**config.mk**
```make
export PLATFORM = asap7
export DESIGN_NAME = link_ring_node
export DESIGN_NICKNAME = d
export VERILOG_FILES = /design/src/rtl/link_ring_node.sv
export SDC_FILE = /design/constraint.sdc
export NUM_CORES = 1
export LEC_CHECK = 0
export ABC_AREA = 1
export BUFFER_PORTS_ARGS = -buffer_cell BUFx4_ASAP7_75t_R
export CAP_MARGIN = 0
export CORE_AREA = 3 3 32.7 25.5
export CORNER = WC
export CTS_CLUSTER_SIZE = 20
export DETAILED_ROUTE_END_ITERATION = 8
export DIE_AREA = 0 0 35.7 28.5
export GPL_TIMING_DRIVEN = 1
export PLACE_DENSITY = 0.8
export SYNTH_ARGS = -nofsm -noshare
export SYNTH_HDL_FRONTEND = slang
export SYNTH_SLANG_ARGS = --single-unit
```
**constraint.sdc**
```tcl
# times in ps, capacitances in fF
create_clock -name i_clk -period 1120 [get_ports i_clk]
set_clock_uncertainty 20 [all_clocks]
set_input_delay 56 -clock i_clk [delete_from_list [all_inputs] [get_ports i_clk]]
set_output_delay 56 -clock i_clk [all_outputs]
set_load 2 [all_outputs]
```
**src/rtl/link_ring_node.sv**
```systemverilog
// link_ring_node: one stop on a unidirectional token ring.
//   Ring-in tokens addressed to ID are delivered locally (o_rx_*); all other
//   tokens are forwarded downstream one cycle later. Local words enter through
//   an injection FIFO and take the ring-out slot only when it is free.
//   Pass-through traffic always wins over injection.
// Ports:
//   i_clk, i_rstn                       clock, async active-low reset
//   i_wen, i_token, i_clk_cnt, i_id     ring-in token
//   i_inj_valid, i_inj_token, i_inj_dst local injection request
//   o_inj_ready                         injection FIFO not full
//   o_wen_down, o_token_down,
//   o_clk_cnt_down, o_id_down           registered ring-out token
//   o_rx_valid, o_rx_token, o_rx_clk_cnt registered local delivery
//   o_stall_cnt                         saturating blocked-injection cycles
module link_ring_node #(
    parameter int unsigned ID         = 0,
    parameter int unsigned FIFO_DEPTH = 4
) (
    input  logic        i_clk,
    input  logic        i_rstn,
    input  logic        i_wen,
    input  logic [31:0] i_token,
    input  logic [31:0] i_clk_cnt,
    input  logic [31:0] i_id,
    input  logic        i_inj_valid,
    input  logic [31:0] i_inj_token,
    input  logic [31:0] i_inj_dst,
    output logic        o_inj_ready,
    output logic        o_wen_down,
    output logic [31:0] o_token_down,
    output logic [31:0] o_clk_cnt_down,
    output logic [31:0] o_id_down,
    output logic        o_rx_valid,
    output logic [31:0] o_rx_token,
    output logic [31:0] o_rx_clk_cnt,
    output logic [15:0] o_stall_cnt
);

    localparam int unsigned AW     = $clog2(FIFO_DEPTH);
    localparam logic [31:0] NODE_ID = 32'(ID);

    // FIFO entry: {dst, token}
    logic [63:0]   mem_q [FIFO_DEPTH];
    logic [AW:0]   wr_ptr_q, wr_ptr_d;
    logic [AW:0]   rd_ptr_q, rd_ptr_d;
    logic [31:0]   cnt_q;

    logic          fifo_empty, fifo_full;
    logic          consume, forward, slot_free, push, pop;
    logic [63:0]   head;

    // Extra pointer MSB distinguishes full from empty when the indices match.
    assign fifo_empty = (wr_ptr_q == rd_ptr_q);
    assign fifo_full  = (wr_ptr_q[AW] != rd_ptr_q[AW]) &&
                        (wr_ptr_q[AW-1:0] == rd_ptr_q[AW-1:0]);

    assign o_inj_ready = i_rstn & ~fifo_full;

    assign consume   = i_wen && (i_id == NODE_ID);
    assign forward   = i_wen && (i_id != NODE_ID);
    assign slot_free = ~forward;
    assign push      = i_inj_valid & o_inj_ready;
    assign pop       = slot_free & ~fifo_empty;
    assign head      = mem_q[rd_ptr_q[AW-1:0]];

    always_comb begin
        wr_ptr_d = wr_ptr_q;
        rd_ptr_d = rd_ptr_q;
        if (push) wr_ptr_d = wr_ptr_q + 1'b1;
        if (pop)  rd_ptr_d = rd_ptr_q + 1'b1;
    end

    // Storage needs no reset: pointer reset alone discards the contents.
    always_ff @(posedge i_clk) begin
        if (push) mem_q[wr_ptr_q[AW-1:0]] <= {i_inj_dst, i_inj_token};
    end

    always_ff @(posedge i_clk or negedge i_rstn) begin
        if (!i_rstn) begin
            cnt_q          <= '0;
            wr_ptr_q       <= '0;
            rd_ptr_q       <= '0;
            o_wen_down     <= 1'b0;
            o_token_down   <= '0;
            o_clk_cnt_down <= '0;
            o_id_down      <= '0;
            o_rx_valid     <= 1'b0;
            o_rx_token     <= '0;
            o_rx_clk_cnt   <= '0;
            o_stall_cnt    <= '0;
        end else begin
            cnt_q      <= cnt_q + 32'd1;
            wr_ptr_q   <= wr_ptr_d;
            rd_ptr_q   <= rd_ptr_d;
            o_wen_down <= forward | pop;
            o_rx_valid <= consume;

            if (forward) begin
                o_token_down   <= i_token;
                o_clk_cnt_down <= i_clk_cnt;
                o_id_down      <= i_id;
            end else if (pop) begin
                o_token_down   <= head[31:0];
                o_id_down      <= head[63:32];
                o_clk_cnt_down <= cnt_q;
            end

            if (consume) begin
                o_rx_token   <= i_token;
                o_rx_clk_cnt <= i_clk_cnt;
            end

            if (forward && !fifo_empty && (o_stall_cnt != 16'hFFFF))
                o_stall_cnt <= o_stall_cnt + 16'd1;
        end
    end

endmodule

```
**asap7_excerpts/config.mk**
```make
# Excerpt of asap7/config.mk
# The design's config.mk overrides what is set with ?=.
export DONT_USE_CELLS          = *x1p*_ASAP7* *xp*_ASAP7*
export DONT_USE_CELLS          += SDF* ICG*
export IO_PLACER_H             ?= M4
export IO_PLACER_V             ?= M5
export MIN_ROUTING_LAYER       ?= M2
export MIN_CLK_ROUTING_LAYER   ?= M4
export MAX_ROUTING_LAYER       ?= M7
```
**asap7_excerpts/tech.lef**
```lef
# Excerpt of asap7/lef/asap7_tech_1x_201209.lef
LAYER M1
  TYPE ROUTING ;
  DIRECTION VERTICAL ;
  PITCH 0.036 ;
  WIDTH 0.018 ;
END M1
LAYER M2
  TYPE ROUTING ;
  DIRECTION HORIZONTAL ;
  WIDTH 0.018 ;
  PITCH 0.045 0.036 ;
END M2
LAYER M3
  TYPE ROUTING ;
  DIRECTION VERTICAL ;
  PITCH 0.036 ;
  WIDTH 0.018 ;
END M3
LAYER M4
  TYPE ROUTING ;
  DIRECTION HORIZONTAL ;
  PITCH 0.048 ;
  WIDTH 0.024 ;
END M4
LAYER M5
  TYPE ROUTING ;
  DIRECTION VERTICAL ;
  PITCH 0.048 ;
  WIDTH 0.024 ;
END M5
LAYER M6
  TYPE ROUTING ;
  DIRECTION HORIZONTAL ;
  PITCH 0.064 ;
  WIDTH 0.032 ;
END M6
LAYER M7
  TYPE ROUTING ;
  DIRECTION VERTICAL ;
  PITCH 0.064 ;
  WIDTH 0.032 ;
  TYPE ROUTING ;
  DIRECTION VERTICAL ;
END M7
# Excerpt of asap7/lef/asap7sc7p5t_28_R_1x_220121a.lef
SITE asap7sc7p5t
  CLASS CORE ;
  SIZE 0.054 BY 0.270 ;
END asap7sc7p5t
```
**asap7_excerpts/setRC.tcl**
```tcl
# Excerpt of asap7/setRC.tcl
# Resistance in kohm and capacitance in fF, per um of wire. Final timing uses extracted values instead.
set_layer_rc -layer M2 -resistance 4.62311E-02 -capacitance 1.84542E-01
set_layer_rc -layer M3 -resistance 3.63251E-02 -capacitance 1.53955E-01
set_layer_rc -layer M4 -resistance 2.03083E-02 -capacitance 1.89434E-01
set_layer_rc -layer M5 -resistance 1.93005E-02 -capacitance 1.71593E-01
set_layer_rc -layer M6 -resistance 1.18619E-02 -capacitance 1.76146E-01
set_layer_rc -layer M7 -resistance 1.25311E-02 -capacitance 1.47030E-01
set_wire_rc -signal -resistance 3.23151E-02 -capacitance 1.73323E-01
set_wire_rc -clock -resistance 5.13971E-02 -capacitance 1.44549E-01
```
**asap7_excerpts/cells.lib**
```liberty
/* Excerpt of the cell library that the flow read, with its values unchanged. Cells: for some kinds
   of gate, the type with the most total area after synthesis (run 1). Some cells of the worst setup
   path after layout (run 1) are included. Delay tables are given for some arcs of that path, cut to
   the rows and columns near its slews and loads. Of an arc's conditions, only those that set its
   delay on the path are kept. Further tables are examples, with their first few index points only.
   All files have the units and conditions of the first. Other cells, attributes and tables are
   omitted. */
/* asap7/lib/NLDM/asap7sc7p5t_INVBUF_RVT_SS_nldm_220122.lib.gz */
library (asap7sc7p5t_INVBUF_RVT_SS_nldm_211120) {
  delay_model : table_lookup;
  capacitive_load_unit (1,ff);
  leakage_power_unit : "1pW";
  time_unit : "1ps";
  voltage_unit : "1V";
  nom_temperature : 100;
  nom_voltage : 0.63;
  operating_conditions (PVT_0P63V_100C) {
    process : 1;
    temperature : 100;
    voltage : 0.63;
  }
  lu_table_template (delay_template_7x7_x1) {
    variable_1 : input_net_transition;
    variable_2 : total_output_net_capacitance;
  }
  cell (BUFx5_ASAP7_75t_R) {
    area : 0.11664;
    pin (Y) {
      direction : output;
      function : "A";
      timing () {
        related_pin : "A";
        timing_sense : positive_unate;
        timing_type : combinational;
        cell_rise (delay_template_7x7_x1) {
          index_1 ("40, 80");
          index_2 ("23.04, 46.08, 92.16, 184.32");
          values ( \
            "69.5564, 99.6593, 159.125, 277.988", \
            "82.1981, 112.096, 171.504, 290.348" \
          );
        }
      }
    }
    pin (A) {
      direction : input;
      capacitance : 0.587514;
    }
  }
  cell (INVx3_ASAP7_75t_R) {
    area : 0.0729;
    pin (Y) {
      direction : output;
      function : "!A";
      timing () {
        related_pin : "A";
        timing_sense : negative_unate;
        timing_type : combinational;
        cell_fall (delay_template_7x7_x1) {
          index_1 ("160, 320");
          index_2 ("23.04, 46.08");
          values ( \
            "97.2567, 138.824", \
            "134.175, 191.672" \
          );
        }
      }
    }
    pin (A) {
      direction : input;
      capacitance : 1.64217;
    }
  }
}
/* asap7/lib/NLDM/asap7sc7p5t_OA_RVT_SS_nldm_211120.lib.gz */
library (asap7sc7p5t_OA_RVT_SS_nldm_211120) {
  lu_table_template (delay_template_7x7_x1) {
    variable_1 : input_net_transition;
    variable_2 : total_output_net_capacitance;
  }
  cell (OA21x2_ASAP7_75t_R) {
    area : 0.10206;
    pin (Y) {
      direction : output;
      function : "(A1 * B) + (A2 * B)";
      timing () {
        related_pin : "A1";
        timing_sense : positive_unate;
        timing_type : combinational;
        cell_fall (delay_template_7x7_x1) {
          index_1 ("20, 40");
          index_2 ("2.88, 5.76, 11.52");
          values ( \
            "45.1951, 53.8744, 69.0198", \
            "49.9064, 58.593, 73.675" \
          );
        }
      }
    }
    pin (A1) {
      direction : input;
      capacitance : 0.513005;
    }
    pin (A2) {
      direction : input;
      capacitance : 0.542924;
    }
    pin (B) {
      direction : input;
      capacitance : 0.531608;
    }
  }
  cell (OAI21x1_ASAP7_75t_R) {
    area : 0.11664;
    leakage_power () {
      value : 1909.21;
    }
    pin (Y) {
      direction : output;
      function : "(!A1 * !A2) + (!B)";
    }
    pin (A1) {
      direction : input;
      capacitance : 1.02824;
    }
    pin (A2) {
      direction : input;
      capacitance : 0.874367;
    }
    pin (B) {
      direction : input;
      capacitance : 1.16756;
    }
  }
}
/* asap7/lib/NLDM/asap7sc7p5t_SEQ_RVT_SS_nldm_220123.lib */
library (asap7sc7p5t_SEQ_RVT_SS_nldm_220123) {
  lu_table_template (delay_template_7x7) {
    variable_1 : input_net_transition;
    variable_2 : total_output_net_capacitance;
  }
  power_lut_template (passive_power_template_7x1) {
    variable_1 : input_transition_time;
  }
  cell (DFFASRHQNx1_ASAP7_75t_R) {
    area : 0.37908;
    leakage_power () {
      value : 4004.39;
    }
    pin (QN) {
      direction : output;
      function : "IQN";
      timing () {
        related_pin : "CLK";
        timing_sense : non_unate;
        timing_type : rising_edge;
        cell_rise (delay_template_7x7) {
          index_1 ("20, 40");
          index_2 ("11.52, 23.04");
          values ( \
            "163.711, 237.961", \
            "170.7, 245.036" \
          );
        }
      }
    }
    pin (CLK) {
      direction : input;
      capacitance : 0.433982;
      internal_power () {
        when : "(!D * !RESETN * !SETN * !QN)";
        rise_power (passive_power_template_7x1) {
          index_1 ("5, 10");
          values ( \
            "0.212268, 0.210696" \
          );
        }
      }
    }
    pin (D) {
      direction : input;
      capacitance : 0.527811;
    }
    pin (RESETN) {
      direction : input;
      capacitance : 0.704025;
    }
    pin (SETN) {
      direction : input;
      capacitance : 1.02641;
    }
    ff (IQN,IQNN) {
      clear : "!SETN";
      clocked_on : "CLK";
      next_state : "!D";
      preset : "!RESETN";
    }
  }
}
/* asap7/lib/NLDM/asap7sc7p5t_SIMPLE_RVT_SS_nldm_211120.lib.gz */
library (asap7sc7p5t_SIMPLE_RVT_SS_nldm_211120) {
  lu_table_template (delay_template_7x7_x1) {
    variable_1 : input_net_transition;
    variable_2 : total_output_net_capacitance;
  }
  cell (NAND2x1_ASAP7_75t_R) {
    area : 0.08748;
    pin (Y) {
      direction : output;
      function : "(!A) + (!B)";
      timing () {
        related_pin : "A";
        timing_sense : negative_unate;
        timing_type : combinational;
        cell_rise (delay_template_7x7_x1) {
          index_1 ("40, 80");
          index_2 ("0.72, 1.44");
          values ( \
            "27.0473, 32.5429", \
            "36.5192, 44.0199" \
          );
        }
      }
      timing () {
        related_pin : "B";
        timing_sense : negative_unate;
        timing_type : combinational;
        cell_rise (delay_template_7x7_x1) {
          index_1 ("80, 160, 320");
          index_2 ("0.72, 1.44");
          values ( \
            "30.7731, 39.3122", \
            "41.2719, 53.0757", \
            "56.4957, 71.9807" \
          );
        }
      }
    }
    pin (A) {
      direction : input;
      capacitance : 0.924899;
    }
    pin (B) {
      direction : input;
      capacitance : 0.924444;
    }
  }
  cell (NAND3x1_ASAP7_75t_R) {
    area : 0.16038;
    leakage_power () {
      value : 1108.92;
    }
    pin (Y) {
      direction : output;
      function : "(!A) + (!B) + (!C)";
    }
    pin (A) {
      direction : input;
      capacitance : 1.2053;
    }
    pin (B) {
      direction : input;
      capacitance : 1.17111;
    }
    pin (C) {
      direction : input;
      capacitance : 1.11928;
    }
  }
  cell (XNOR2x2_ASAP7_75t_R) {
    area : 0.16038;
    pin (Y) {
      direction : output;
      function : "(A * B) + (!A * !B)";
      timing () {
        related_pin : "B";
        timing_sense : positive_unate;
        timing_type : combinational;
        when : "A";
        cell_rise (delay_template_7x7_x1) {
          index_1 ("160, 320");
          index_2 ("1.44, 2.88");
          values ( \
            "70.0114, 76.3392", \
            "90.5621, 97.5986" \
          );
        }
      }
    }
    pin (A) {
      direction : input;
      capacitance : 0.902191;
    }
    pin (B) {
      direction : input;
      capacitance : 0.858791;
    }
  }
}
```
# [Word-level counts from Yosys, hierarchy flattened]
# Memory sizes are Yosys's and may differ from the RTL's.
# Index checks and enable logic that the tools add are counted.
[classes] bitwise=7 eq_ne=4 add_sub_neg=4 muxes=8 reduce_logical=9
[op_table] cell="2-to-1 mux 32 bit" n=6
[op_table] cell="adder 32 x 1 -> 32 bit (second input constant)" n=1
[op_table] cell="logical NOT 32 bit" n=1
[op_table] cell="nonzero test 32 bit" n=1
[op_table] cell="adder 16 x 1 -> 16 bit (second input constant)" n=1
[op_table] cell="inequality test 16 bit (second input constant)" n=1
[op_table] cell="adder 3 x 1 -> 3 bit (second input constant)" n=2
[op_table] cell="logical AND 1 bit" n=5
[op_table] cell="bitwise AND 1 bit" n=3
[op_table] cell="equality test 3 bit" n=1
[op_table] cell="NOT 1 bit" n=3
[op_table] cell="equality test 2 bit" n=1
[op_table] cell="2-to-1 mux 1 bit" n=2
[op_table] cell="nonzero test 2 bit" n=1
[op_table] cell="logical NOT 1 bit" n=1
[op_table] cell="inequality test 1 bit" n=1
[op_table] cell="bitwise OR 1 bit" n=1
[word_totals] inputBits=164 n_memories=1 ram_bits=256 ff_bits=216
[memory_table] memory="mem_q" words=4 width=64 read_ports=1 rd_ports_with_merged_regs=0 wr=1 line_no="43" source="logic [63:0] mem_q [FIFO_DEPTH];"

# [Logic depth before layout (Yosys ltp)]
# Gate-level depths: netlist (run 1).
[depth] ltp_word=7 depth_mapped=12 depth_no_buf=9

# [Worst setup path after synthesis (run 1)]
# OpenSTA, ideal clock, no wires.
[synth_path] path_kind="reg2reg" startpoint="register wr_ptr_q[0]" endpoint="memory mem_q[3][13]" n_path_buf=4 setup_slack_ps=627.0 arrival_time_ps=443.9 t_required_ps=1070.9 synth_period_minus_slack_ps=493.0 stages_incl_launch_ff=13 cell_sequence="DFFASRHQNx1 > BUFx6f > XNOR2x2 > NAND2x1 > OA21x2 > BUFx6f > NAND2x2 > INVx2 > NAND2x1 > BUFx6f > BUFx12f > NAND2x2 > NAND2x2"
[synth_between] elab_chain_cells=7
[synth_rtl] element="start: declaration" line_no="44" source="logic [AW:0] wr_ptr_q, wr_ptr_d;"
[synth_rtl] element="start signal: assignment" line_no="93" source="wr_ptr_q <= wr_ptr_d;"
[synth_rtl] element="equality test 2 bit" line_no="55" source="(wr_ptr_q[AW-1:0] == rd_ptr_q[AW-1:0]);"
[synth_rtl] element="logical AND 1 bit" line_no="54" source="assign fifo_full = (wr_ptr_q[AW] != rd_ptr_q[AW]) &&"
[synth_rtl] element="NOT 1 bit" line_no="57" source="assign o_inj_ready = i_rstn & ~fifo_full;"
[synth_rtl] element="bitwise AND 1 bit" line_no="57"
[synth_rtl] element="named net o_inj_ready" line_no="28" source="output logic o_inj_ready,"
[synth_rtl] element="bitwise AND 1 bit" line_no="62" source="assign push = i_inj_valid & o_inj_ready;"
[synth_rtl] element="2-to-1 mux 1 bit" line_no="75" source="if (push) mem_q[wr_ptr_q[AW-1:0]] <= {i_inj_dst, i_inj_token};"
[synth_rtl] element="2-to-1 mux 1 bit (not written as such)" line_no="75"
[synth_rtl] element="end: declaration" line_no="43"
# The timed path passes the listed nets, and every way through them passes these cells.

# [Final worst setup path (run 1)]
[layout_path] startpoint="register wr_ptr_q[1]" endpoint="memory mem_q[3][63]"
[layout_between] elab_chain_cells=7
[layout_rtl] element="equality test 2 bit" line_no="55"
[layout_rtl] element="logical AND 1 bit" line_no="54"
[layout_rtl] element="NOT 1 bit" line_no="57"
[layout_rtl] element="bitwise AND 1 bit" line_no="57"
[layout_rtl] element="bitwise AND 1 bit" line_no="62"
[layout_rtl] element="2-to-1 mux 1 bit" line_no="75"
[layout_rtl] element="2-to-1 mux 1 bit (not written as such)" line_no="75"
# Several ways; a longest one is shown, not always the timed one.

# [Use of the excerpt's cells after synthesis (run 1)]
[synth_cells_by_type] cell_type="DFFASRHQNx1" n=216 area_um2=81.881
[synth_cells_by_type] cell_type="NAND3x1" n=290 area_um2=46.510
[synth_cells_by_type] cell_type="OAI21x1" n=275 area_um2=32.076
[synth_cells_by_type] cell_type="NAND2x1" n=305 area_um2=26.681
[synth_cells_by_type] cell_type="XNOR2x2" n=4 area_um2=0.642
[synth_cells_by_type] cell_type="OA21x2" n=3 area_um2=0.306
[synth_cells_by_type] cell_type="types not in the excerpt (24)" n=1704 area_um2=192.514
[synth_cells_by_type] cell_type="total" n=2797 area_um2=380.611

# [Worst setup path after layout (run 1), arc by arc]
# With extracted wires. A load is pins plus wire; the timer also models wire resistance, so a delay can differ from the table's value at that load.
[layout_path_start] path_kind="reg2reg" launch_clock_arrival_ps=147.6
[layout_arcs] cell_type="DFFASRHQNx1" arc="CLK -> QN" edges="rise -> rise" input_wire_delay_ps=0.0 in_slew_ps=23.8 load_fF=13.94 arc_delay_ps=179.8 t_out_ps=327.4
[layout_arcs] cell_type="XNOR2x2" arc="B -> Y" edges="rise -> rise" input_wire_delay_ps=1.3 in_slew_ps=221.1 load_fF=1.06 arc_delay_ps=76.1 t_out_ps=404.8
[layout_arcs] cell_type="NAND2x1" arc="B -> Y" edges="rise -> fall" input_wire_delay_ps=0.1 in_slew_ps=23.8 load_fF=1.59 arc_delay_ps=19.0 t_out_ps=423.9
[layout_arcs] cell_type="OA21x2" arc="A1 -> Y" edges="fall -> fall" input_wire_delay_ps=0.1 in_slew_ps=22.1 load_fF=5.05 arc_delay_ps=52.0 t_out_ps=476.0
[layout_arcs] cell_type="NAND2x2" arc="B -> Y" edges="fall -> rise" input_wire_delay_ps=0.3 in_slew_ps=36.8 load_fF=24.47 arc_delay_ps=95.2 t_out_ps=571.5
[layout_arcs] cell_type="INVx3" arc="A -> Y" edges="rise -> fall" input_wire_delay_ps=4.0 in_slew_ps=196.4 load_fF=31.98 arc_delay_ps=118.8 t_out_ps=694.3
[layout_arcs] cell_type="NAND2x1" arc="B -> Y" edges="fall -> rise" input_wire_delay_ps=1.3 in_slew_ps=158.3 load_fF=1.24 arc_delay_ps=49.5 t_out_ps=745.1
[layout_arcs] cell_type="BUFx5" arc="A -> Y" edges="rise -> rise" input_wire_delay_ps=0.1 in_slew_ps=57.3 load_fF=74.37 arc_delay_ps=113.4 t_out_ps=858.5
[layout_arcs] cell_type="NAND2x1" arc="B -> Y" edges="rise -> fall" input_wire_delay_ps=52.1 in_slew_ps=291.6 load_fF=1.13 arc_delay_ps=40.6 t_out_ps=951.2
[layout_arcs] cell_type="NAND2x1" arc="A -> Y" edges="fall -> rise" input_wire_delay_ps=0.1 in_slew_ps=60.8 load_fF=0.56 arc_delay_ps=30.5 t_out_ps=981.8
[layout_capture] arrival_time_ps=981.9 t_required_ps=1222.5 setup_slack_ps=240.6

==> results.py, run 1 <==
metrics = {
    "outcome": {
        "outcome": "complete, no violations",
    },
    "worst_hold_path": {
        "min_from": "i_token[1]",
        "hp-class": "in2reg",
        "hold_end": "o_token_down[1]",
        "holdPathStages": 5,
    },
    "pwr": {
        "p_leak_nw": 4830,
        "power.total_mw": 1.92,
        "power_density_nw_per_um2": 4130,
        "peakVddDrop_uv": 2260,
    },
    "floorplan": {
        "fp.dieW_um": 35.7,
        "start_util_pct": 58.0,
        "die_h_um": 28.5,
        "row_count": 82,
        "io_pins": 343,
        "die-area_um2": 1020,
        "core_um2": 656,
    },
    "synth": {
        "synth.distinct_cells": 30,
        "yosysSeqAreaShare_pct": 41.1,
        "syn_area_um2": 381,
        "yosys_warnings": 1,
        "syn_avg_cell_area_um2": 0.136,
        "synth_seq_cells": 472,
        "synthCells": 2797,
    },
    "sta": {
        "hold_viol_final": 0,
        "period_share_pct": 78.5,
        "finalSetupTns_ps": 0,
        "rsz0062_at_grt": "no",
        "worstMarginPinSlew_ps": 301,
        "clock.fmax_ghz": 1.14,
        "period_minus_slack_ps": 879,
        "max_slew_margin_pct": 5.80,
        "layout_setup_ws_ps": 241,
        "slew_violations": 0,
        "setup_viol": 0,
    },
    "drt": {
        "drt_iter0_markers": 749,
        "drtPass1Iterations": 7,
        "via_per_inst": 7.36,
        "ant_nets": 0,
        "wirelength_m2_um": 3170,
        "wl_m3_um": 4870,
        "finalWirelength_um": 9970,
        "drc": 0,
        "routed_wire_length_per_instance_um": 2.54,
        "num_vias": 28900,
        "dr_wl_m4_um": 1430,
    },
    "clocking": {
        "cts_tree": "done",
        "clk_latency_ps": 151,
        "clock_sinks": 472,
        "clk_pin_slew_worst_paths_ps": 24,
        "cts_made_buffers": 27,
        "clockBufferDepth": 3,
        "cts-root-buf": "BUFx8",
        "cts_setup_buffers": 0,
        "htreeDepth": 1,
    },
    "worst_setup_path": {
        "required_ps": 1223,
        "r2r-end": "mem_q[3][63]",
        "end_kind": "flop",
        "cp.arrival_ps": 982,
        "worstSetupPathType": "reg2reg",
        "rr_startpoint": "wr_ptr_q[1]",
        "r2r_cells": 9,
        "r2r_setup_slack_ps": 241,
        "start_kind": "flop",
        "path_max_fanout": 40,
    },
    "cells_and_area": {
        "fin_util_pct": 70.8,
        "diodes": 0,
        "final_area_um2": 465,
        "final_nets": 3872,
        "area_delta_synth_final_pct": 22.0,
        "drive_above_1_share_pct": 29.2,
        "fillers": 3027,
    },
    "placed_design": {
        "port_buffers": 342,
        "post_dp_cell_area_um2": 419,
        "place.gp.congestion": 0.577,
        "pre_cts_slack_ps": 272,
        "place_hpwl_um": 6470,
    },
    "grt": {
        "grt_overflow": 0,
        "grt_max_degree": 101,
        "grt_pass1_vias": 26500,
        "grt_pass1_wl_um": 15100,
        "grt_use_total_pct": 11.4,
    },
    "job": {
        "drv_cap": 0,
    },
}
[layer usage]
metal  part of all wire (%)  vias up  GRT usage (%)
M1                        -    10500              -
M2                       32    15700           25.0
M3                       49     2332           23.5
M4                       14      384           3.57
M5                      5.0        6           3.18
M6                        0        0              0
M7                        0        -              0
[final cells by class]
| type | instances | area [um2] | share of cell area, % |
|---|---|---|---|
| flip-flops and latches | 472 | 157 | 33.7 |
| repair buffers | 867 | 74.3 | 16.0 |
| tie cells | 216 | 9.45 | 2.03 |
| well taps | 206 | 6.01 | 1.29 |
| clock inverters | 1 | 0.437 | 0.0942 |
| clock buffers | 47 | 9.86 | 2.12 |
| inverters | 484 | 21.6 | 4.64 |
| multi-input cells | 1640 | 186 | 40.1 |
[registers in the layout, summed over array words and instances (netlist names), 16 cells and up]
register        cells
o_rx_clk_cnt       32
o_stall_cnt        16
o_clk_cnt_down     32
o_id_down          32
o_token_down       32
mem_q             256
cnt_q              32
o_rx_token         32
[worst max-delay path: stages, from the launching register on]
cell and delay, ps:
DFFASRHQNx1 180, XNOR2x2 76, NAND2x1 19, OA21x2 52
NAND2x2 95, INVx3 119, NAND2x1 49, BUFx5 113
NAND2x1 41, NAND2x1 30
[where the power goes]
part,switching (mW),internal (mW),leakage (nW),total (mW)
clock network,0.136,0.141,208,0.278
registers,0.0589,0.593,1220,0.653
logic,0.606,0.379,3400,0.988
[cells in the mapped netlist, drive strengths merged]
| cell | count | area share [%] |
|---|---|---|
| NAND2 | 408 | 11 |
| AND3 | 75 | 1.7 |
| DFFHQN | 256 | 20 |
| NOR3 | 4 | 0.17 |
| XNOR2 | 4 | 0.17 |
| OR2 | 1 | 0.023 |
| AO21 | 261 | 6.0 |
| AOI22 | 64 | 2.5 |
| OR3 | 128 | 2.9 |
| NOR2 | 59 | 1.4 |
| XOR2 | 34 | 1.4 |
| AND2 | 12 | 0.28 |
| OA21 | 3 | 0.080 |
| BUF | 200 | 4.3 |
| AND4 | 3 | 0.080 |
| INV | 484 | 5.6 |
| AND5 | 1 | 0.031 |
| AOI21 | 15 | 0.46 |
| OR4 | 1 | 0.027 |
| TIEHI | 1 | 0.011 |
| DFFASRHQN | 216 | 22 |
| NAND3 | 292 | 12 |
| OAI21 | 275 | 8.4 |
[logic make-up (layout without fill, tap and decap cells)]
family / count (synthesis) / after routing / share of synthesized area (%)
compound gates: 618 / 618 / 17.4
xor+xnor: 38 / 38 / 1.60
simple gates: 984 / 984 / 30.0
flops: 472 / 472 / 41.1
other cells: 1 / 216 / 0.0115
buf+inv: 684 / 1399 / 9.89
[stage by stage]
| step | hold slack, ps | std cells |
|---|---|---|
| after floorplan | 7.75 | 3012 |
| after global placement | 43.8 | 3397 |
| after detailed placement | 43.5 | 3397 |
| after CTS | 0.0537 | 3929 |
| after global routing | 0.276 | 3933 |
| final | 2.60 | 3933 |
[layout by cell type, fill, tap and decap left out, types with 2 or more instances in the layout]
cell	n
AND2x2	12
AND3x1	75
AND4x1	3
AO21x1	261
AOI21x1	15
AOI22x1	64
BUFx16f	24
BUFx2	513
BUFx3	11
BUFx4	342
BUFx4f	2
BUFx5	15
BUFx6f	3
BUFx8	3
DFFASRHQNx1	216
DFFHQNx1	256
INVx1	470
INVx2	6
INVx3	5
INVx4	2
NAND2x1	305
NAND2x2	103
NAND3x1	290
NAND3x2	2
NOR2x1	59
NOR3x1	4
OA21x2	3
OAI21x1	275
OR3x1	128
TIEHIx1	216
XNOR2x2	4
XOR2x2	34
[how the worst max path moves through the flow]
stage	from	to	slack, ps	depth (start not counted)
2_1_floorplan	wr_ptr_q[0]	mem_q[3][13]	627	12
3_3_place_gp	wr_ptr_q[1]	wr_ptr_q[2]	273	8
3_5_place_dp	wr_ptr_q[1]	mem_q[3][49]	272	9
4_1_cts	wr_ptr_q[1]	mem_q[3][1]	267	9
5_1_grt	wr_ptr_q[1]	mem_q[3][63]	217	9
6_report	wr_ptr_q[1]	mem_q[3][63]	241	9
[what timing repair did]
item,CTS,global route
hold buffers,484,4
endpoints found under the setup margin,0,0
endpoints found under the hold margin,576,5
No activity file was read; power rests on OpenSTA's default activity.
==> inputs of run 2 (changes only) <==
==> constraint.sdc (replaced) <==
# times in ps, capacitances in fF
create_clock -name i_clk -period 820 [get_ports i_clk]
set_clock_uncertainty 20 [all_clocks]
set_input_delay 41 -clock i_clk [delete_from_list [all_inputs] [get_ports i_clk]]
set_output_delay 41 -clock i_clk [all_outputs]
set_load 2 [all_outputs]
==> results.py, run 2 (synthesis results as in run 1) <==
metrics = {
    "clocking": {
        "clk_latency_ps": 142,
        "cts_setup_buffers": 0,
        "cts-root-buf": "BUFx8",
        "htreeDepth": 1,
        "clk_pin_slew_worst_paths_ps": 24,
        "clockBufferDepth": 3,
        "cts_made_buffers": 27,
        "cts_tree": "done",
        "clock_sinks": 472,
    },
    "sta": {
        "finalSetupTns_ps": 0,
        "clock.fmax_ghz": 1.41,
        "period_share_pct": 86.6,
        "period_minus_slack_ps": 710,
        "worstMarginPinSlew_ps": 306,
        "rsz0062_at_grt": "no",
        "max_slew_margin_pct": 4.36,
        "holdWs_ps": 3.53,
        "hold_viol_final": 0,
        "setup_viol": 0,
        "slew_violations": 0,
    },
    "worst_setup_path": {
        "max_stage_delay_ps": 140,
        "path_cells": "XNOR2x2, NAND2x1, NOR2x1, BUFx5, BUFx2, NAND3x1, NAND3x1, BUFx2",
        "required_ps": 910,
        "cpMaxStageDelayCell": "DFFASRHQNx1",
        "crit_buf_inv": 3,
        "r2r_cells": 8,
        "worstSetupPathType": "reg2reg",
        "cp.arrival_ps": 800,
        "critPathTopFamily": "buffers and inverters",
        "end_kind": "flop",
        "start_kind": "flop",
        "path_max_fanout": 39,
        "path_depth": 8,
    },
    "grt": {
        "grt_overflow": 0,
        "grt_use_total_pct": 11.8,
        "grt_pass1_vias": 27900,
        "grt_pass1_wl_um": 15600,
        "grt_max_degree": 109,
    },
    "cells_and_area": {
        "fin_util_pct": 72.3,
        "fillers": 2828,
        "final_area_um2": 475,
        "multi_input_area_um2": 186,
        "final_nets": 4010,
        "ff_latch_area_um2": 157,
        "diodes": 0,
        "area_delta_synth_final_pct": 24.7,
        "final_common_cell": "BUFx2",
        "largest_reg_flops": 256,
        "drive_above_1_share_pct": 31.6,
        "final_cell_mix": "640 x BUFx2, 472 x INVx1, 341 x BUFx4",
    },
    "drt": {
        "ant_nets": 0,
        "drt_iter0_markers": 579,
        "wirelength_m2_um": 3190,
        "drtPass1Iterations": 6,
        "finalWirelength_um": 10400,
        "routed_wire_length_per_instance_um": 2.55,
        "num_vias": 29700,
        "wl_m3_um": 5290,
        "dr_wl_m4_um": 1440,
        "drc": 0,
        "via_per_inst": 7.31,
    },
    "placed_design": {
        "post_dp_cell_area_um2": 420,
        "port_buffers": 342,
        "place_hpwl_um": 6460,
        "place.gp.congestion": 0.569,
    },
    "pwr": {
        "peakVddDrop_uv": 5720,
        "p_leak_nw": 4980,
        "power.total_mw": 2.65,
        "power_density_nw_per_um2": 5580,
    },
    "floorplan": {
        "fp.dieW_um": 35.7,
        "start_util_pct": 58.0,
        "io_pins": 343,
        "core_um2": 656,
        "die-area_um2": 1020,
        "row_count": 82,
        "die_h_um": 28.5,
    },
    "worst_hold_path": {
        "hp-class": "in2reg",
        "holdPathStages": 6,
    },
    "job": {
        "drv_cap": 0,
    },
    "outcome": {
        "outcome": "complete, no violations",
    },
}
==> run 2: cell types whose count changed in the layout (fill, tap and decap cells not counted), moves of 2 or more <==
cell	previous run	this run
BUFx2	513	640
BUFx5	15	18
BUFx4f	2	0
INVx1	470	472
BUFx6f	3	11
==> run 2: what timing repair did <==
item / in CTS / in global routing
endpoints found under the hold margin: 570 / 2
resized for setup: 0 / 0
hold buffers: 611 / 2
setup endpoints to repair: 0 / 0
==> run 2: metal layers <==
metal	part of all wire [%]	track usage [%]	vias to the layer above
M2	31	25.5	16200
M7	0	0	-
M4	14	3.35	342
M5	4.2	2.76	8
M3	51	25.6	2430
M6	0.048	0	0
M1	-	-	10800
==> run 2: through the flow <==
stage | instances | setup slack (ps)
floorplan | 3012 | 327
detailed placement | 3410 | 146
finish | 4069 | 110
CTS | 4067 | 115
global route | 4069 | 91.5
global placement | 3410 | 153
==> run 2: path summary, 6_finish.rpt <==
check	start	endpoint	slack, ps
worst max-delay path	wr_ptr_q[0]	o_id_down[14]	110
worst min-delay path	i_inj_token[9]	mem_q[1][9]	4
worst min register to register	mem_q[0][8]	mem_q[0][8]	71
max in group asynchronous	i_rstn	o_rx_token[24]	386
worst max register to register	wr_ptr_q[0]	o_id_down[14]	110
min in group asynchronous	i_rstn	o_clk_cnt_down[7]	30
==> run 2: power breakdown <==
group / leakage [nW] / total [mW] / switching [mW] / internal, mW
clock network: 197 / 0.368 / 0.184 / 0.184
logic: 3570 / 1.39 / 0.846 / 0.542
registers: 1220 / 0.889 / 0.0779 / 0.810
==> run 2: final cells by class <==
| type | instances | area share, % |
|---|---|---|
| timing repair buffer | 1005 | 17.9 |
| inverter | 484 | 4.54 |
| tap | 206 | 1.27 |
| tie | 216 | 1.99 |
| sequential | 472 | 33.0 |
| clock inverter | 3 | 0.0338 |
| clock buffer | 43 | 1.98 |
| multi-input combinational | 1640 | 39.3 |
==> run 2: worst reg2reg max path, stage by stage, from the launching register on <==
cell and delay (ps):
DFFASRHQNx1 140, XNOR2x2 63, NAND2x1 19, NOR2x1 80, BUFx5 108, BUFx2 143, NAND3x1 42, NAND3x1 31
BUFx2 34
==> inputs of run 3 (changes only) <==
==> config.mk (replaced) <==
export PLATFORM = asap7
export DESIGN_NAME = link_ring_node
export DESIGN_NICKNAME = d
export VERILOG_FILES = /design/src/rtl/link_ring_node.sv
export SDC_FILE = /design/constraint.sdc
export NUM_CORES = 1
export LEC_CHECK = 0
export BUFFER_PORTS_ARGS = -buffer_cell BUFx4_ASAP7_75t_R
export CAP_MARGIN = 0
export CORE_AREA = 3 3 29.8 23.3
export CORNER = WC
export CTS_CLUSTER_SIZE = 20
export DETAILED_ROUTE_END_ITERATION = 8
export DIE_AREA = 0 0 32.8 26.3
export GPL_TIMING_DRIVEN = 1
export PLACE_DENSITY = 0.81
export SYNTH_ARGS = -nofsm -noshare
export SYNTH_HDL_FRONTEND = slang
export SYNTH_SLANG_ARGS = --single-unit
--- a/constraint.sdc
+++ b/constraint.sdc
@@ -3,4 +3,4 @@
 set_clock_uncertainty 20 [all_clocks]
 set_input_delay 41 -clock i_clk [delete_from_list [all_inputs] [get_ports i_clk]]
 set_output_delay 41 -clock i_clk [all_outputs]
-set_load 2 [all_outputs]
+set_load 0.5 [all_outputs]
==> results.py, run 3 <==
metrics = {
    "synth": {
        "synthXorXnorAreaFrac_pct": 2.19,
        "synth_comb_area_leader": "compound AO/OA/AOI/OAI gates",
        "syn_avg_cell_area_um2": 0.139,
        "synthAdderAreaFrac_pct": 0,
        "synth_seq_cells": 472,
        "yosys.area_share.simple_pct": 16.6,
        "yosysSeqAreaShare_pct": 50.7,
        "yosysTopAreaCell": "DFFASRHQNx1",
        "yosysTopAreaCellShare_pct": 26.5,
        "syn_area_um2": 308,
        "yosys_warnings": 1,
        "synthCells": 2215,
        "synthTopCellsByCount": "346 x INVx1, 325 x NOR2x1, 320 x AO21x1",
        "synth.distinct_cells": 31,
        "synth_area_leaders": "DFFASRHQNx1 27%, DFFHQNx1 24%, NOR2x1 9.2%, AO21x1 9.1%, OA211x2 7.3%",
        "synth-compound-area-share_pct": 21.6,
        "synth-async-reset-ratio_pct": 45.8,
        "synth.most_common_cell": "INVx1",
        "synth-main-ff-cell": "DFFHQNx1",
    },
    "floorplan": {
        "core_um2": 534,
        "die-area_um2": 863,
        "start_util_pct": 57.8,
        "row_count": 74,
        "fp.dieW_um": 32.8,
        "die_h_um": 26.3,
        "io_pins": 343,
    },
    "drt": {
        "wl_m3_um": 4150,
        "drc": 0,
        "wirelength_m2_um": 2740,
        "finalWirelength_um": 8550,
        "ant_nets": 0,
        "num_vias": 25000,
        "dr_wl_m4_um": 1310,
        "routed_wire_length_per_instance_um": 2.45,
        "drtPass1Iterations": 4,
        "drt_iter0_markers": 834,
        "via_per_inst": 7.15,
    },
    "cells_and_area": {
        "final_area_um2": 404,
        "final_common_cell": "BUFx2",
        "diodes": 0,
        "fillers": 2238,
        "final_cell_mix": "638 x BUFx2, 346 x INVx1, 342 x BUFx4",
        "final_nets": 3453,
        "ff_latch_area_um2": 157,
        "drive_above_1_share_pct": 40.4,
        "multi_input_area_um2": 125,
        "largest_reg_flops": 256,
        "area_delta_synth_final_pct": 31.0,
    },
    "clocking": {
        "cts_tree": "done",
        "htreeDepth": 1,
        "cts-root-buf": "BUFx8",
        "clockBufferDepth": 3,
        "clk_pin_slew_worst_paths_ps": 24,
        "clock_sinks": 472,
        "cts_made_buffers": 27,
        "clk_latency_ps": 143,
        "cts_setup_buffers": 0,
    },
    "sta": {
        "period_minus_slack_ps": 679,
        "max_slew_margin_pct": -8.04,
        "holdWs_ps": 3.28,
        "hold_viol_final": 0,
        "period_share_pct": 82.8,
        "clock.fmax_ghz": 1.47,
        "setup_viol": 0,
        "rsz0062_at_grt": "no",
        "worstMarginPinSlew_ps": 346,
        "finalSetupTns_ps": 0,
        "slew_violations": 37,
    },
    "pwr": {
        "power_density_nw_per_um2": 6080,
        "power.total_mw": 2.46,
        "p_leak_nw": 4400,
        "peakVddDrop_uv": 4370,
    },
    "outcome": {
        "violations": "slew limit",
        "outcome": "finished with violations",
    },
    "worst_setup_path": {
        "end_kind": "flop",
        "required_ps": 936,
        "r2r_cells": 7,
        "worstSetupPathType": "reg2reg",
        "start_kind": "flop",
        "cp.arrival_ps": 795,
        "path_max_fanout": 98,
        "r2r-end": "o_id_down[3]",
        "r2r_setup_slack_ps": 141,
        "rr_startpoint": "rd_ptr_q[1]",
    },
    "placed_design": {
        "place.gp.congestion": 0.559,
        "port_buffers": 342,
        "place_hpwl_um": 5310,
        "post_dp_cell_area_um2": 349,
    },
    "worst_hold_path": {
        "min_from": "i_wen",
        "hp-class": "in2reg",
        "holdPathStages": 5,
        "hold_end": "o_rx_clk_cnt[0]",
    },
    "grt": {
        "grt_use_total_pct": 11.2,
        "grt_pass1_wl_um": 12600,
        "grt_overflow": 0,
        "grt_max_degree": 99,
        "grt_pass1_vias": 22600,
    },
    "job": {
        "drv_cap": 0,
    },
}
## run 3: changes by cell type after synthesis, sizes merged, moves of 59 or more
cell | previous run | this run
INV | 484 | 346
OAI21 | 275 | 7
NOR2 | 59 | 325
NAND3 | 292 | 0
AO21 | 261 | 320
AOI22 | 64 | 0
NAND2 | 408 | 132
OR3 | 128 | 21
OA211 | 0 | 192
AO221 | 0 | 96
## run 3: cells by family (layout without fill, tap and decap cells)
family,Yosys count,in the layout
other,1,216
XOR/XNOR,42,42
AO/OA/AOI/OAI,622,622
buffers and inverters,502,1381
AND/OR/NAND/NOR,576,576
flip-flops,472,472
## run 3: per-layer routing
layer | share of wire (%) | track usage, %
M4 | 15 | 3.98
M7 | 0 | 0
M5 | 4.2 | 2.65
M2 | 32 | 24.8
M3 | 48 | 22.9
M6 | 0.023 | 0
## run 3: how the worst max path moves through the flow
stage                           start              end  slack, ps  cells after the start
final                     rd_ptr_q[1]     o_id_down[3]        141                      7
after global routing      wr_ptr_q[1]     mem_q[0][31]        146                      8
after CTS                 wr_ptr_q[1]     mem_q[1][16]        174                      8
after detailed placement     i_id[27]  o_stall_cnt[14]        152                      8
after global placement       i_id[27]  o_stall_cnt[10]        159                      8
after floorplan              cnt_q[0]        cnt_q[31]        279                      7
## run 3: per-stage QoR
stage                     worst slack (ps)  cells  utilization (%)
after global routing                   146   3495             75.7
after global placement                 159   2830             65.4
after floorplan                        279   2430                -
after detailed placement               152   2830             65.4
final                                  141   3495             75.7
after CTS                              174   3456             75.1
## run 3: layout make-up
| type | count | area share (%) |
|---|---|---|
| tap | 186 | 1.34 |
| multi-input combinational | 1240 | 30.8 |
| timing repair buffer | 986 | 20.5 |
| inverter | 346 | 3.75 |
| sequential | 472 | 38.7 |
| tie | 216 | 2.34 |
| clock buffer | 45 | 2.37 |
| clock inverter | 4 | 0.0794 |
## run 3: repair_timing
| action | in CTS | in global routing |
|---|---|---|
| hold endpoints to repair | 528 | 50 |
| endpoints found under the setup margin | 0 | 0 |
| hold buffers | 577 | 39 |
## run 3: report_power, final
group          internal (mW)  switching, mW  total, mW
sequential             0.869          0.139       1.01
combinational          0.615          0.462       1.08
clock                  0.187          0.180      0.367
## run 3: worst max-delay path, stage by stage, from the launching register on
cell and delay [ps]:
DFFASRHQNx1 104, BUFx6f 103, BUFx3 151, NAND2x1 30
OA211x2 61, OA211x2 57, AO221x1 51, BUFx2 31
